$ cat config.mk
export PLATFORM = ihp-sg13g2
export DESIGN_NAME = mc_sequencer
export DESIGN_NICKNAME = d
export VERILOG_FILES = /design/src/rtl/mc_sequencer.sv
export SDC_FILE = /design/constraint.sdc
export NUM_CORES = 1
export LEC_CHECK = 0
export BUFFER_PORTS_ARGS = -buffer_cell sg13g2_buf_2
export CAP_MARGIN = 20
export CORE_UTILIZATION = 56
export DETAILED_ROUTE_END_ITERATION = 8
export PLACE_DENSITY = 0.87
export SLEW_MARGIN = 10
export SYNTH_ARGS = -nofsm -noshare
export SYNTH_HDL_FRONTEND = slang
export SYNTH_SLANG_ARGS = --single-unit
$ cat constraint.sdc
create_clock -name clk -period 1.6 [get_ports clk]
set_input_delay 0.16 -clock clk [delete_from_list [all_inputs] [get_ports clk]]
set_output_delay 0.16 -clock clk [all_outputs]
set_load 0.02 [all_outputs]
$ cat src/rtl/mc_sequencer.sv
// Multi-cycle control sequencer for the MIPS core: walks the shared datapath through
// fetch/decode/execute/memory/writeback, owns the memory handshakes and counts retirements.
module mc_sequencer #(
  parameter int CNT_W   = 32,
  parameter int TIMEOUT = 255
) (
  input  logic             clk,
  input  logic             rst,
  input  logic [2:0]       itype,
  input  logic             is_store,
  input  logic             alu_zero,
  input  logic             imem_ack,
  input  logic             dmem_ack,
  output logic             imem_req,
  output logic             ir_we,
  output logic             dmem_req,
  output logic             dmem_we,
  output logic             rf_we,
  output logic             rf_wsel,
  output logic             pc_we,
  output logic [1:0]       pc_sel,
  output logic             retire,
  output logic             illegal,
  output logic             bus_err,
  output logic [2:0]       state,
  output logic [CNT_W-1:0] retire_cnt
);

  typedef enum logic [2:0] {
    S_IF  = 3'd0,
    S_ID  = 3'd1,
    S_EX  = 3'd2,
    S_MEM = 3'd3,
    S_WB  = 3'd4
  } state_t;

  localparam logic [2:0] C_R = 3'b010;
  localparam logic [2:0] C_I = 3'b011;
  localparam logic [2:0] C_S = 3'b100;
  localparam logic [2:0] C_B = 3'b101;
  localparam logic [2:0] C_J = 3'b110;

  // The wait counter only has to reach TIMEOUT, where it saturates.
  localparam int WAIT_W = (TIMEOUT < 2) ? 1 : $clog2(TIMEOUT + 1);
  localparam logic [WAIT_W-1:0] WAIT_MAX  = WAIT_W'(TIMEOUT);
  localparam logic [WAIT_W-1:0] WAIT_LAST = WAIT_W'((TIMEOUT == 0) ? 0 : TIMEOUT - 1);

  state_t            cur;
  state_t            nxt;
  logic [2:0]        itype_q;
  logic [WAIT_W-1:0] wait_cnt;
  logic              expired;
  logic              waiting;

  assign state   = cur;
  assign expired = (TIMEOUT != 0) && (wait_cnt == WAIT_LAST);
  assign waiting = ((cur == S_IF) && !imem_ack) || ((cur == S_MEM) && !dmem_ack);

  always_ff @(posedge clk) begin
    if (rst) begin
      cur        <= S_IF;
      itype_q    <= 3'd0;
      wait_cnt   <= '0;
      retire_cnt <= '0;
    end else begin
      cur        <= nxt;
      retire_cnt <= retire_cnt + CNT_W'(retire);
      if (cur == S_ID)
        itype_q <= itype;
      if ((nxt != cur) || bus_err)
        wait_cnt <= '0;
      else if (waiting && (wait_cnt != WAIT_MAX))
        wait_cnt <= wait_cnt + 1'b1;
    end
  end

  // Reset forces every control output low, even while the state register still holds MEM.
  always_comb begin
    nxt      = cur;
    imem_req = 1'b0;
    ir_we    = 1'b0;
    dmem_req = 1'b0;
    dmem_we  = 1'b0;
    rf_we    = 1'b0;
    rf_wsel  = 1'b0;
    pc_we    = 1'b0;
    pc_sel   = 2'd0;
    retire   = 1'b0;
    illegal  = 1'b0;
    bus_err  = 1'b0;
    if (!rst) begin
      case (cur)
        S_IF: begin
          imem_req = 1'b1;
          if (imem_ack) begin
            ir_we = 1'b1;
            nxt   = S_ID;
          end else if (expired) begin
            bus_err = 1'b1;
          end
        end
        S_ID: begin
          case (itype)
            C_R, C_I, C_S, C_B: nxt = S_EX;
            C_J: begin
              pc_we  = 1'b1;
              pc_sel = 2'd2;
              retire = 1'b1;
              nxt    = S_IF;
            end
            default: begin
              illegal = 1'b1;
              pc_we   = 1'b1;
              nxt     = S_IF;
            end
          endcase
        end
        S_EX: begin
          case (itype_q)
            C_R, C_I: begin
              rf_we  = 1'b1;
              pc_we  = 1'b1;
              retire = 1'b1;
              nxt    = S_IF;
            end
            C_B: begin
              pc_we  = 1'b1;
              pc_sel = alu_zero ? 2'd0 : 2'd1;
              retire = 1'b1;
              nxt    = S_IF;
            end
            C_S:     nxt = S_MEM;
            default: nxt = S_IF;
          endcase
        end
        S_MEM: begin
          dmem_req = 1'b1;
          dmem_we  = is_store;
          if (dmem_ack) begin
            if (is_store) begin
              pc_we  = 1'b1;
              retire = 1'b1;
              nxt    = S_IF;
            end else begin
              nxt = S_WB;
            end
          end else if (expired) begin
            bus_err = 1'b1;
            nxt     = S_IF;
          end
        end
        S_WB: begin
          rf_we   = 1'b1;
          rf_wsel = 1'b1;
          pc_we   = 1'b1;
          retire  = 1'b1;
          nxt     = S_IF;
        end
        default: nxt = S_IF;
      endcase
    end
  end

endmodule

== Word-level counts from Yosys, hierarchy flattened ==
Cells that the tools add are included.

* Output and inout port bits: 47
* Flip-flop bits (word level): 46
* Logic and storage cells: 79

* Add/subtract/negate cells: 2
* Multiplexer cells: 44
* Reductions and logical operators: 13
* Equal/unequal tests: 16

{| class="wikitable"
|+ Operators with widths
! cell !! count
|-
| $add A32 B1 Y32 || 1
|-
| $mux W1 || 29
|-
| $eq A3 B2 Y1 const B || 6
|-
| $eq A3 B3 Y1 const B || 6
|-
| $mux W3 || 5
|-
| $pmux W3 S4 || 1
|-
| $add A8 B1 Y8 const B || 1
|-
| $eq A8 B8 Y1 const B || 1
|-
| $mux W2 || 4
|-
| $ne A8 B8 Y1 const B || 1
|-
| $pmux W1 S4 || 2
|-
| $reduce_or A5 Y1 || 1
|-
| $pmux W1 S2 || 2
|-
| $pmux W2 S2 || 1
|-
| $reduce_or A2 Y1 || 2
|-
| $reduce_or A4 Y1 || 1
|-
| $eq A3 B1 Y1 const B || 1
|-
| $logic_and A1 B1 Y1 || 3
|-
| $logic_not A3 Y1 || 1
|-
| $ne A3 B3 Y1 || 1
|-
| $reduce_or A3 Y1 || 1
|-
| $logic_not A1 Y1 || 2
|-
| $logic_or A1 B1 Y1 || 2
|}

== Longest topological paths before layout ==
Gate-level depths: netlist of run 1.

* Depth in word-level cells: 8
* Mapped depth: 9

== Worst setup path before layout of run 1 ==
No wires, ideal clock.

* Kind: reg2reg
* Start: register retire_cnt[15]
* End: register retire_cnt[31]
* Data required time: 1.474 ns
* Period minus slack after synthesis: 1.351 ns
* Path buffers: 2
* Cell stages (with the launch flop): 9
* Data arrival time: 1.225 ns
* Setup slack: 0.249 ns
* Cells stage by stage: dfrbpq_1 -> and4_2 -> and4_1 -> nand4_1 -> a21o_1 -> buf_8 -> buf_16 -> o21ai_1 -> a21oi_1

* Longest elaborated chain between the ends: 1

{| class="wikitable"
|+ RTL lines
! what !! line !! RTL
|-
| start, declared || 26 || <nowiki>output logic [CNT_W-1:0] retire_cnt</nowiki>
|-
| start signal, assigned || 67 || <nowiki>retire_cnt <= retire_cnt + CNT_W'(retire);</nowiki>
|-
| $add A32 B1 Y32 || 67 ||
|}

Every way passes these cells.
A chain may end at the register's enable or synchronous reset.

== Worst setup path in the final report of run 1 ==
* Start: register retire_cnt[3]
* End: register retire_cnt[28]

The elaborated chain is that of the path after synthesis.

==> summary.md, run 1 <==
| Metric | Value |
|---|---|
| Outcome | finished clean |
| Crit. End Element | flop |
| Worst path required time | 1700 ps |
| Initial antenna violation count | 0 |
| Post-synthesis average cell area | 16.0 um^2 |
| CP Class | flop to flop |
| Initial Util | 57.4% |
| #FFs+latches synth | 46 |
| Gr usage total | 7.89% |
| Die Wd | 127 um |
| Final worst path period share | 95.2% |
| CTS Root Cell | buf_4 |
| Synth Cell Area | 0.00478 mm^2 |
| Via count | 2427 |
| # setup viols final | 0 |
| Max-slew violations | 0 |
| Buffers on Ports | 55 |
| Die Height | 127 um |
| Post-Syn Instances | 299 |
| TritonCTS clock tree | done |
| Fin nets | 426 |
| Post-route ant nets | 0 |
| Final Wtd Congestion | 0.506 |
| First drt pass iteration count | 4 |
| Final hold vios | 0 |
| Vias in the first global route | 2410 |
| Leakage power | 189 nW |
| Largest net degree at the start of global routing | 9 |
| Global-route wire length before repair | 14400 um |
| Clk_skew | 8.92 ps |
| Min Tclk post-route | 1520 ps |
| Share of post-route cells with drive strength above 1 | 17.3% |
| Primary FF master, synth | dfrbpq_1 |
| CTS clk-pin slew, worst paths | 50 ps |
| DIE AREA | 0.0162 mm^2 |
| Number of distinct library cells after synthesis | 32 |
| Final wirelength | 8880 um |
| Crit path launch type | flop |
| # diodes | 0 |
| Critical path arrival | 1630 ps |
| Area Overhead vs Synth | 19.3% |
| P per Cell Area | 372 mW/mm^2 |
| Post-synthesis sequential area ratio | 47.2% |
| Final HPWL from detailed placement | 7170 um |
| Post-Place Setup Slack | 37.4 ps |
| Max-Cap Viols | 0 |
| Tap Cells | 0 |
| Maximum VDD drop | 2.74 mV |
| Worst-path fanout max | 8 |
| Slew @ Worst Pin | 427 ps |
| TritonCTS buffer count | 9 |
| Row Count | 24 |
| DR WL/cell | 21.3 um |
| H-tree depth | 3 |
| Max-fanout violation count | 0 |
| Slew headroom | 83.0% |
| Worst hold path type | input pin to flop |
| Fmax | 0.656 GHz |
| # DRC | 0 |
| GR Overflow Total | 0 |
| Latest clock arrival within the worst-skew pair | 230 ps |
| Hold_buf cts | 0 |
| IO Pins | 56 |
| CTS max path bufs | 2 |
| Core ar. | 0.00832 mm^2 |
| # clock sinks | 46 |
| Final setup margin | 76.6 ps |
| WHS | 62.3 ps |
| DR iter-0 viols | 156 |
| Via/cell ratio | 5.82 |
| Synth warn | 1 |
## synth_stat cells (all sizes together), types with 6 or more instances
cell type	instances	area (um^2)
a21o	6	76.2
dfrbpq	46	2250
buf	12	194
a21oi	33	305
o21ai	28	254
nor2	26	200
nand4	12	131
and2	11	99.8
nand3	13	118
nor2b	7	63.5
xnor2	11	160
inv	21	114
xor2	6	87.1
or3	18	229
nand2	17	123
## worst max-delay path: stages, from the launching register on
cell      delay (ps)
dfrbpq_1         240
nand4_1          220
nor4_2           200
nand4_1          140
a21o_1           190
buf_1            150
or3_1            170
a21oi_1           80
## routing by layer
layer	GRT usage, %	vias to the layer above	part of all wire, %	routed length (um)
Metal2	20.6	1076	54	4750
Metal4	0.236	4	3.6	316
Metal5	0	-	0.21	19
Metal1	-	1268	-	-
Metal3	11.8	79	43	3790
## timing repair
item,in CTS,in global routing
endpoints found under the setup margin,0,12
setup buffers,0,1
gates resized for setup,0,2
## power by group
group,total (mW),switching (mW),internal (mW)
registers,1.57,0.00623,1.56
logic,0.0931,0.0620,0.0310
clock network,0.462,0.251,0.210
## per-stage QoR
step | instance area, um^2 | utilization, % | total power, mW | instances | TNS, ps
after CTS | 5680 | 68.3 | 2.13 | 416 | 0
after floorplan | 5100 | - | 1.65 | 344 | 0
after detailed placement | 5540 | 66.6 | 1.68 | 405 | 0
after global routing | 5700 | 68.5 | 2.19 | 417 | -150
final | 5700 | 68.5 | 2.12 | 417 | 0
after global placement | 5540 | 66.6 | 1.68 | 405 | 0
## sequential cells by signal, indices dropped and copies added, names as in the netlist
name,flops
wait_cnt,8
state,3
retire_cnt,32
itype_q,3
## cells in the final DEF (no fill, tap or decap), drive strengths merged
cell / Yosys / layout
buf: 12 / 83
dfrbpq: 46 / 46
tiehi: 1 / 46
a21oi: 33 / 33
o21ai: 28 / 28
nor2: 26 / 26
inv: 21 / 23
or3: 18 / 18
nand2: 17 / 17
nand3: 13 / 13
nand4: 12 / 12
and2: 11 / 11
xnor2: 11 / 11
nor2b: 7 / 7
a21o: 6 / 6
xor2: 6 / 6
nor3: 5 / 5
nand2b: 5 / 5
and4: 5 / 5
or2: 4 / 4
nand3b: 4 / 4
nor4: 3 / 3
a221oi: 2 / 2
and3: 2 / 2
mux2: 1 / 1
## kinds of logic after synthesis
kind of cell	count (synthesis)	share of synthesized area (%)
AOI/OAI and AO/OA	69	13.9
buffers and inverters	33	6.46
muxes	1	0.380
other	1	0.152
xor gates and xnor gates	17	5.17
DFF	46	47.2
and+or+nand+nor	132	26.8
## worst paths after layout
path / start / endpoint / slack [ps] / cells after the start
hold / removal: is_store / state[2]$_SDFF_PP0_ / 60 / 2
hold reg to reg: wait_cnt[7]$_SDFFE_PP0P_ / wait_cnt[7]$_SDFFE_PP0P_ / 300 / 2
setup / recovery: retire_cnt[3]$_SDFF_PP0_ / retire_cnt[28]$_SDFF_PP0_ / 80 / 7
setup reg to reg: retire_cnt[3]$_SDFF_PP0_ / retire_cnt[28]$_SDFF_PP0_ / 80 / 7
## layout make-up
cell class | instances | area, um^2
Multi-Input combinational cell | 219 | 2220
Timing Repair Buffer | 74 | 639
Tie cell | 46 | 334
Inverter | 21 | 114
Fill cell | 416 | 2620
Sequential cell | 46 | 2250
Clock buffer | 9 | 131
Clock inverter | 2 | 10.9
Power figures use the tool's default switching activity.
==> inputs of run 2 (changes only) <==
--- a/config.mk
+++ b/config.mk
@@ -7,9 +7,10 @@
 export LEC_CHECK = 0
 export BUFFER_PORTS_ARGS = -buffer_cell sg13g2_buf_2
 export CAP_MARGIN = 20
-export CORE_UTILIZATION = 56
+export CORE_UTILIZATION = 47
+export CTS_CLUSTER_SIZE = 8
 export DETAILED_ROUTE_END_ITERATION = 8
-export PLACE_DENSITY = 0.87
+export PLACE_DENSITY = 0.75
 export SLEW_MARGIN = 10
 export SYNTH_ARGS = -nofsm -noshare
 export SYNTH_HDL_FRONTEND = slang
==> constraint.sdc (replaced) <==
create_clock -name clk -period 1.7 [get_ports clk]
set_input_delay 0.17 -clock clk [delete_from_list [all_inputs] [get_ports clk]]
set_output_delay 0.17 -clock clk [all_outputs]
set_load 0.02 [all_outputs]
==> summary.md, run 2 (same netlist as run 1, synthesis figures left out) <==
| Metric | Value |
|---|---|
| Slew @ Worst Pin | 448 ps |
| Maximum VDD drop | 7.54 mV |
| Slew headroom | 82.1% |
| Non-Filler Instances | 415 |
| Fin nets | 424 |
| Final setup margin | 138 ps |
| RR Endpoint | retire_cnt[29]$_SDFF_PP0_ |
| Row Count | 26 |
| Hold path cells | 2 |
| H-tree depth | 3 |
| IO Pins | 56 |
| Top reg by flops | retire_cnt |
| P per Cell Area | 352 mW/mm^2 |
| Gr usage total | 6.99% |
| Setup tns final | 0 ps |
| Postcts setup bufs | 0 |
| Die Height | 136 um |
| Largest net degree at the start of global routing | 9 |
| CTS clk-pin slew, worst paths | 50 ps |
| Area Overhead vs Synth | 19.0% |
| Die Wd | 136 um |
| Worst hold path type | input pin to flop |
| Slowest CP cell | dfrbpq_1 |
| Commonest non-fill, non-tap cell in the layout | buf_2 |
| # setup viols final | 0 |
| DR iter-0 viols | 147 |
| Min Tclk post-route | 1560 ps |
| CTS max path bufs | 2 |
| Post-Place Setup Slack | 129 ps |
| Crit-path leading delay family | simple AND/OR/NAND/NOR gates |
| # DRC | 0 |
| Worst path required time | 1790 ps |
| Tap Cells | 0 |
| TritonCTS buffer count | 9 |
| Max-Cap Viols | 0 |
| Cell count of the worst reg-to-reg path | 7 |
| Global-route wire length before repair | 14500 um |
| TritonCTS clock tree | done |
| Cells after DPL | 404 |
| Total Power | 2.00 mW |
| GR Overflow Total | 0 |
| Fmax | 0.640 GHz |
| Critical path arrival | 1660 ps |
| DR WL/cell | 21.6 um |
| Max-slew violations | 0 |
| Final Wtd Congestion | 0.492 |
| Most frequent cells in the layout | 55 x buf_2, 46 x dfrbpq_1, 46 x tiehi |
| Delay of the slowest critical-path stage | 260 ps |
| Max-fanout violation count | 0 |
| Leakage power | 276 nW |
| Latest clock arrival within the worst-skew pair | 230 ps |
| # clock sinks | 46 |
| RSZ-0062 raised after global routing | no |
| Via count | 2291 |
| Vias in the first global route | 2435 |
| Final worst path period share | 91.9% |
| DR WL Metal3 | 3970 um |
| Flip-flop count of the largest register after layout | 32 |
| Core ar. | 0.00986 mm^2 |
| Cell Chain, Critical Path | and4_2 > and4_1 > nand4_1 > a21o_1 > buf_1 > or3_1 > a21oi_1 |
| Stages on worst setup path | 7 |
| Hold Startpoint | is_store |
| Via/cell ratio | 5.52 |
| First drt pass iteration count | 4 |
| Clk_skew | 6.46 ps |
| Post-route ant nets | 0 |
| CTS Root Cell | buf_4 |
| Initial antenna violation count | 0 |
| Final wirelength | 8970 um |
| RR Startpoint | retire_cnt[15]$_SDFF_PP0_ |
| DIE AREA | 0.0184 mm^2 |
| # diodes | 0 |
| Initial Util | 48.5% |
| Top flop regs | retire_cnt x32, wait_cnt x8 |
| Crit path launch type | flop |
| Placed instance area | 0.00553 mm^2 |
| Outcome | finished clean |
| Final HPWL from detailed placement | 7170 um |
| Worst-path fanout max | 8 |
| Routed Metal4 length | 57 um |
| Share of post-route cells with drive strength above 1 | 17.1% |
| Hold EP | state[2]$_SDFF_PP0_ |
| Metal2 Routed Length | 4940 um |
| Crit. End Element | flop |
| R2R setup slack | 140 ps |
| Final hold vios | 0 |
| Non-Filler Cell Area, Final | 0.00568 mm^2 |
| CP Class | flop to flop |
| Sum of buffers and inverters on the critical path | 1 |
| Buffers on Ports | 55 |
## run 2: cell types whose count changed in the layout (fill, tap and decap cells not counted)
cell,before,now
buf_1,18,17
buf_2,56,55
## run 2: layout make-up
class,instances,area [um^2]
clock inverters,2,10.9
tie cells,46,334
fillers,588,4170
clock buffers,9,131
flip-flops and latches,46,2250
multi-input cells,219,2220
repair buffers,72,622
inverters,21,114
## run 2: report_power, final
group | internal [mW] | switching [mW]
Clock | 0.198 | 0.240
Combinational | 0.0289 | 0.0583
Sequential | 1.47 | 0.00570
Total | 1.70 | 0.304
## run 2: worst max path at each step
stage                              start                         to  slack [ps]
6_report       retire_cnt[15]$_SDFF_PP0_  retire_cnt[29]$_SDFF_PP0_         140
5_1_grt              state[1]$_SDFF_PP0_   retire_cnt[8]$_SDFF_PP0_           4
4_1_cts         retire_cnt[3]$_SDFF_PP0_  retire_cnt[29]$_SDFF_PP0_         110
3_5_place_dp    retire_cnt[3]$_SDFF_PP0_  retire_cnt[29]$_SDFF_PP0_         130
3_3_place_gp   retire_cnt[15]$_SDFF_PP0_  retire_cnt[30]$_SDFF_PP0_         210
2_1_floorplan  retire_cnt[15]$_SDFF_PP0_  retire_cnt[31]$_SDFF_PP0_         350
## run 2: metrics by stage
stage | hold WS [ps] | util (%)
after CTS | 78.0 | 57.5
final | 83.9 | 57.7
after floorplan | 226 | -
after global placement | 281 | 56.1
after global routing | 80.3 | 57.7
after detailed placement | 288 | 56.1
## run 2: per-layer routing
metal	GRT usage [%]	vias to the layer above	part of all wire [%]
Metal1	-	1253	-
Metal2	18.0	1015	55
Metal3	10.8	23	44
Metal4	0	0	0.64
Metal5	0	-	0
## run 2: what timing repair did
action / 4_1_cts / 5_1_grt
hold buffers: 0 / 0
endpoints found under the setup margin: 0 / 7
resized for setup: 0 / 1
==> inputs of run 3 (changes only) <==
--- a/config.mk
+++ b/config.mk
@@ -7,10 +7,10 @@
 export LEC_CHECK = 0
 export BUFFER_PORTS_ARGS = -buffer_cell sg13g2_buf_2
 export CAP_MARGIN = 20
-export CORE_UTILIZATION = 47
+export CORE_UTILIZATION = 56
 export CTS_CLUSTER_SIZE = 8
 export DETAILED_ROUTE_END_ITERATION = 8
-export PLACE_DENSITY = 0.75
+export PLACE_DENSITY = 0.86
 export SLEW_MARGIN = 10
 export SYNTH_ARGS = -nofsm -noshare
 export SYNTH_HDL_FRONTEND = slang
==> summary.md, run 3 (same netlist as run 1, synthesis figures left out) <==
| Metric | Value |
|---|---|
| Outcome | finished clean |
| Post-route ant nets | 0 |
| Maximum VDD drop | 4.96 mV |
| P per Cell Area | 352 mW/mm^2 |
| Row Count | 24 |
| CTS Root Cell | buf_4 |
| First drt pass iteration count | 6 |
| Final HPWL from detailed placement | 6930 um |
| DIE AREA | 0.0162 mm^2 |
| Initial Util | 57.4% |
| RR Startpoint | retire_cnt[2]$_SDFF_PP0_ |
| Crit path launch type | flop |
| # DRC | 0 |
| Cell count of the worst reg-to-reg path | 7 |
| Delay of the slowest critical-path stage | 250 ps |
| DR WL/cell | 20.9 um |
| Register area | 0.00225 mm^2 |
| Most frequent cells in the layout | 55 x buf_2, 46 x dfrbpq_1, 46 x tiehi |
| Worst-path fanout max | 8 |
| Top reg by flops | retire_cnt |
| IO Pins | 56 |
| # clock sinks | 46 |
| CTS clk-pin slew, worst paths | 50 ps |
| Postcts setup bufs | 0 |
| Leakage power | 190 nW |
| Initial antenna violation count | 0 |
| Most used cell, CP | nand4_1 |
| Fillcell total | 416 |
| Latest clock arrival within the worst-skew pair | 230 ps |
| TritonCTS buffer count | 9 |
| Fmax | 0.648 GHz |
| Global-route wire length before repair | 14000 um |
| Min Tclk post-route | 1540 ps |
| Area Overhead vs Synth | 18.8% |
| Max-slew violations | 0 |
| Slew headroom | 83.8% |
| CP Class | flop to flop |
| Cell Chain, Critical Path | nand4_1 > nor4_1 > nand4_1 > a21o_1 > buf_1 > or3_1 > a21oi_1 |
| Final wirelength | 8660 um |
| RSZ-0062 raised after global routing | no |
| Clk_skew | 3.95 ps |
| Non-Filler Cell Area, Final | 0.00567 mm^2 |
| DR iter-0 viols | 179 |
| Final worst path period share | 90.8% |
| # diodes | 0 |
| RR Endpoint | retire_cnt[30]$_SDFF_PP0_ |
| Final hold vios | 0 |
| Hold_buf cts | 0 |
| Via count | 2320 |
| Final Wtd Congestion | 0.505 |
| TritonCTS clock tree | done |
| Max-Cap Viols | 0 |
| Slowest CP cell | dfrbpq_1 |
| # setup viols final | 0 |
| Non-Filler Instances | 415 |
| Cells after DPL | 404 |
| Top flop regs | retire_cnt x32, wait_cnt x8 |
| CTS max path bufs | 2 |
| Flip-flop count of the largest register after layout | 32 |
| Max-fanout violation count | 0 |
| Commonest non-fill, non-tap cell in the layout | buf_2 |
| Critical path arrival | 1650 ps |
| Largest net degree at the start of global routing | 9 |
| Hold EP | state[2]$_SDFF_PP0_ |
| Tap Cells | 0 |
| Setup tns final | 0 ps |
| Die Wd | 127 um |
| H-tree depth | 3 |
| Area of the multi-input gates | 0.00221 mm^2 |
| Post-CTS Resized | 0 |
| Worst hold path type | input pin to flop |
| Hold Startpoint | is_store |
| Core ar. | 0.00832 mm^2 |
| Placed instance area | 0.00553 mm^2 |
| R2R setup slack | 160 ps |
| Worst path required time | 1810 ps |
| Slew @ Worst Pin | 406 ps |
| Via/cell ratio | 5.59 |
| Die Height | 127 um |
| GR Overflow Total | 0 |
| Hold path cells | 2 |
| Buffers on Ports | 55 |
| Crit. End Element | flop |
| Gr usage total | 7.66% |
| Fin nets | 424 |
| Share of post-route cells with drive strength above 1 | 16.9% |
| Vias in the first global route | 2367 |
run 3: cell types whose count changed in the layout (fill, tap and decap cells not counted):
cell | before | now
nor4_2 | 1 | 0
nor4_1 | 2 | 3
run 3: final cells by class:
type / count / share of cell area, %
Sequential cell: 46 / 39.7
Multi-Input combinational cell: 219 / 38.9
Timing Repair Buffer: 72 / 11.0
Tie cell: 46 / 5.88
Clock buffer: 9 / 2.30
Inverter: 21 / 2.01
Clock inverter: 2 / 0.192
run 3: worst max path at each step:
stage                     cells past startpoint                   endpoint                      start
after CTS                                     7  retire_cnt[25]$_SDFF_PP0_  retire_cnt[15]$_SDFF_PP0_
after floorplan                               8  retire_cnt[31]$_SDFF_PP0_  retire_cnt[15]$_SDFF_PP0_
after global routing                          7  retire_cnt[25]$_SDFF_PP0_   retire_cnt[2]$_SDFF_PP0_
final                                         7  retire_cnt[30]$_SDFF_PP0_   retire_cnt[2]$_SDFF_PP0_
after detailed placement                      7  retire_cnt[25]$_SDFF_PP0_  retire_cnt[15]$_SDFF_PP0_
after global placement                        7  retire_cnt[24]$_SDFF_PP0_  retire_cnt[15]$_SDFF_PP0_
run 3: critical path, delay by kind of cell (launching register included):
kind	cells	cell delay [ps]
buffers and inverters	1	150
and+or+nand+nor	4	760
AOI/OAI and AO/OA	2	260
DFF	1	250
run 3: routing by layer:
metal	wire (um)	global-route usage (%)	vias up
Metal1	-	-	1258
Metal2	4680	19.1	1038
Metal3	3870	12.4	24
Metal4	118	0	0
Metal5	0	0	-
run 3: through the flow:
step | hold slack [ps] | setup WS (ps) | power (mW) | utilization, %
3_5_place_dp | 295 | 177 | 1.58 | 66.5
6_report | 71.5 | 156 | 2.00 | 68.2
3_3_place_gp | 280 | 205 | 1.58 | 66.5
5_1_grt | 55.9 | 29.7 | 2.06 | 68.2
2_1_floorplan | 226 | 349 | 1.56 | -
4_1_cts | 60.8 | 161 | 2.01 | 68.2
run 3: power by group:
| group | total, mW | internal, mW | switching [mW] |
|---|---|---|---|
| registers | 1.48 | 1.47 | 0.00553 |
| clock network | 0.433 | 0.198 | 0.235 |
| logic | 0.0875 | 0.0290 | 0.0584 |
| total | 2.00 | 1.70 | 0.299 |
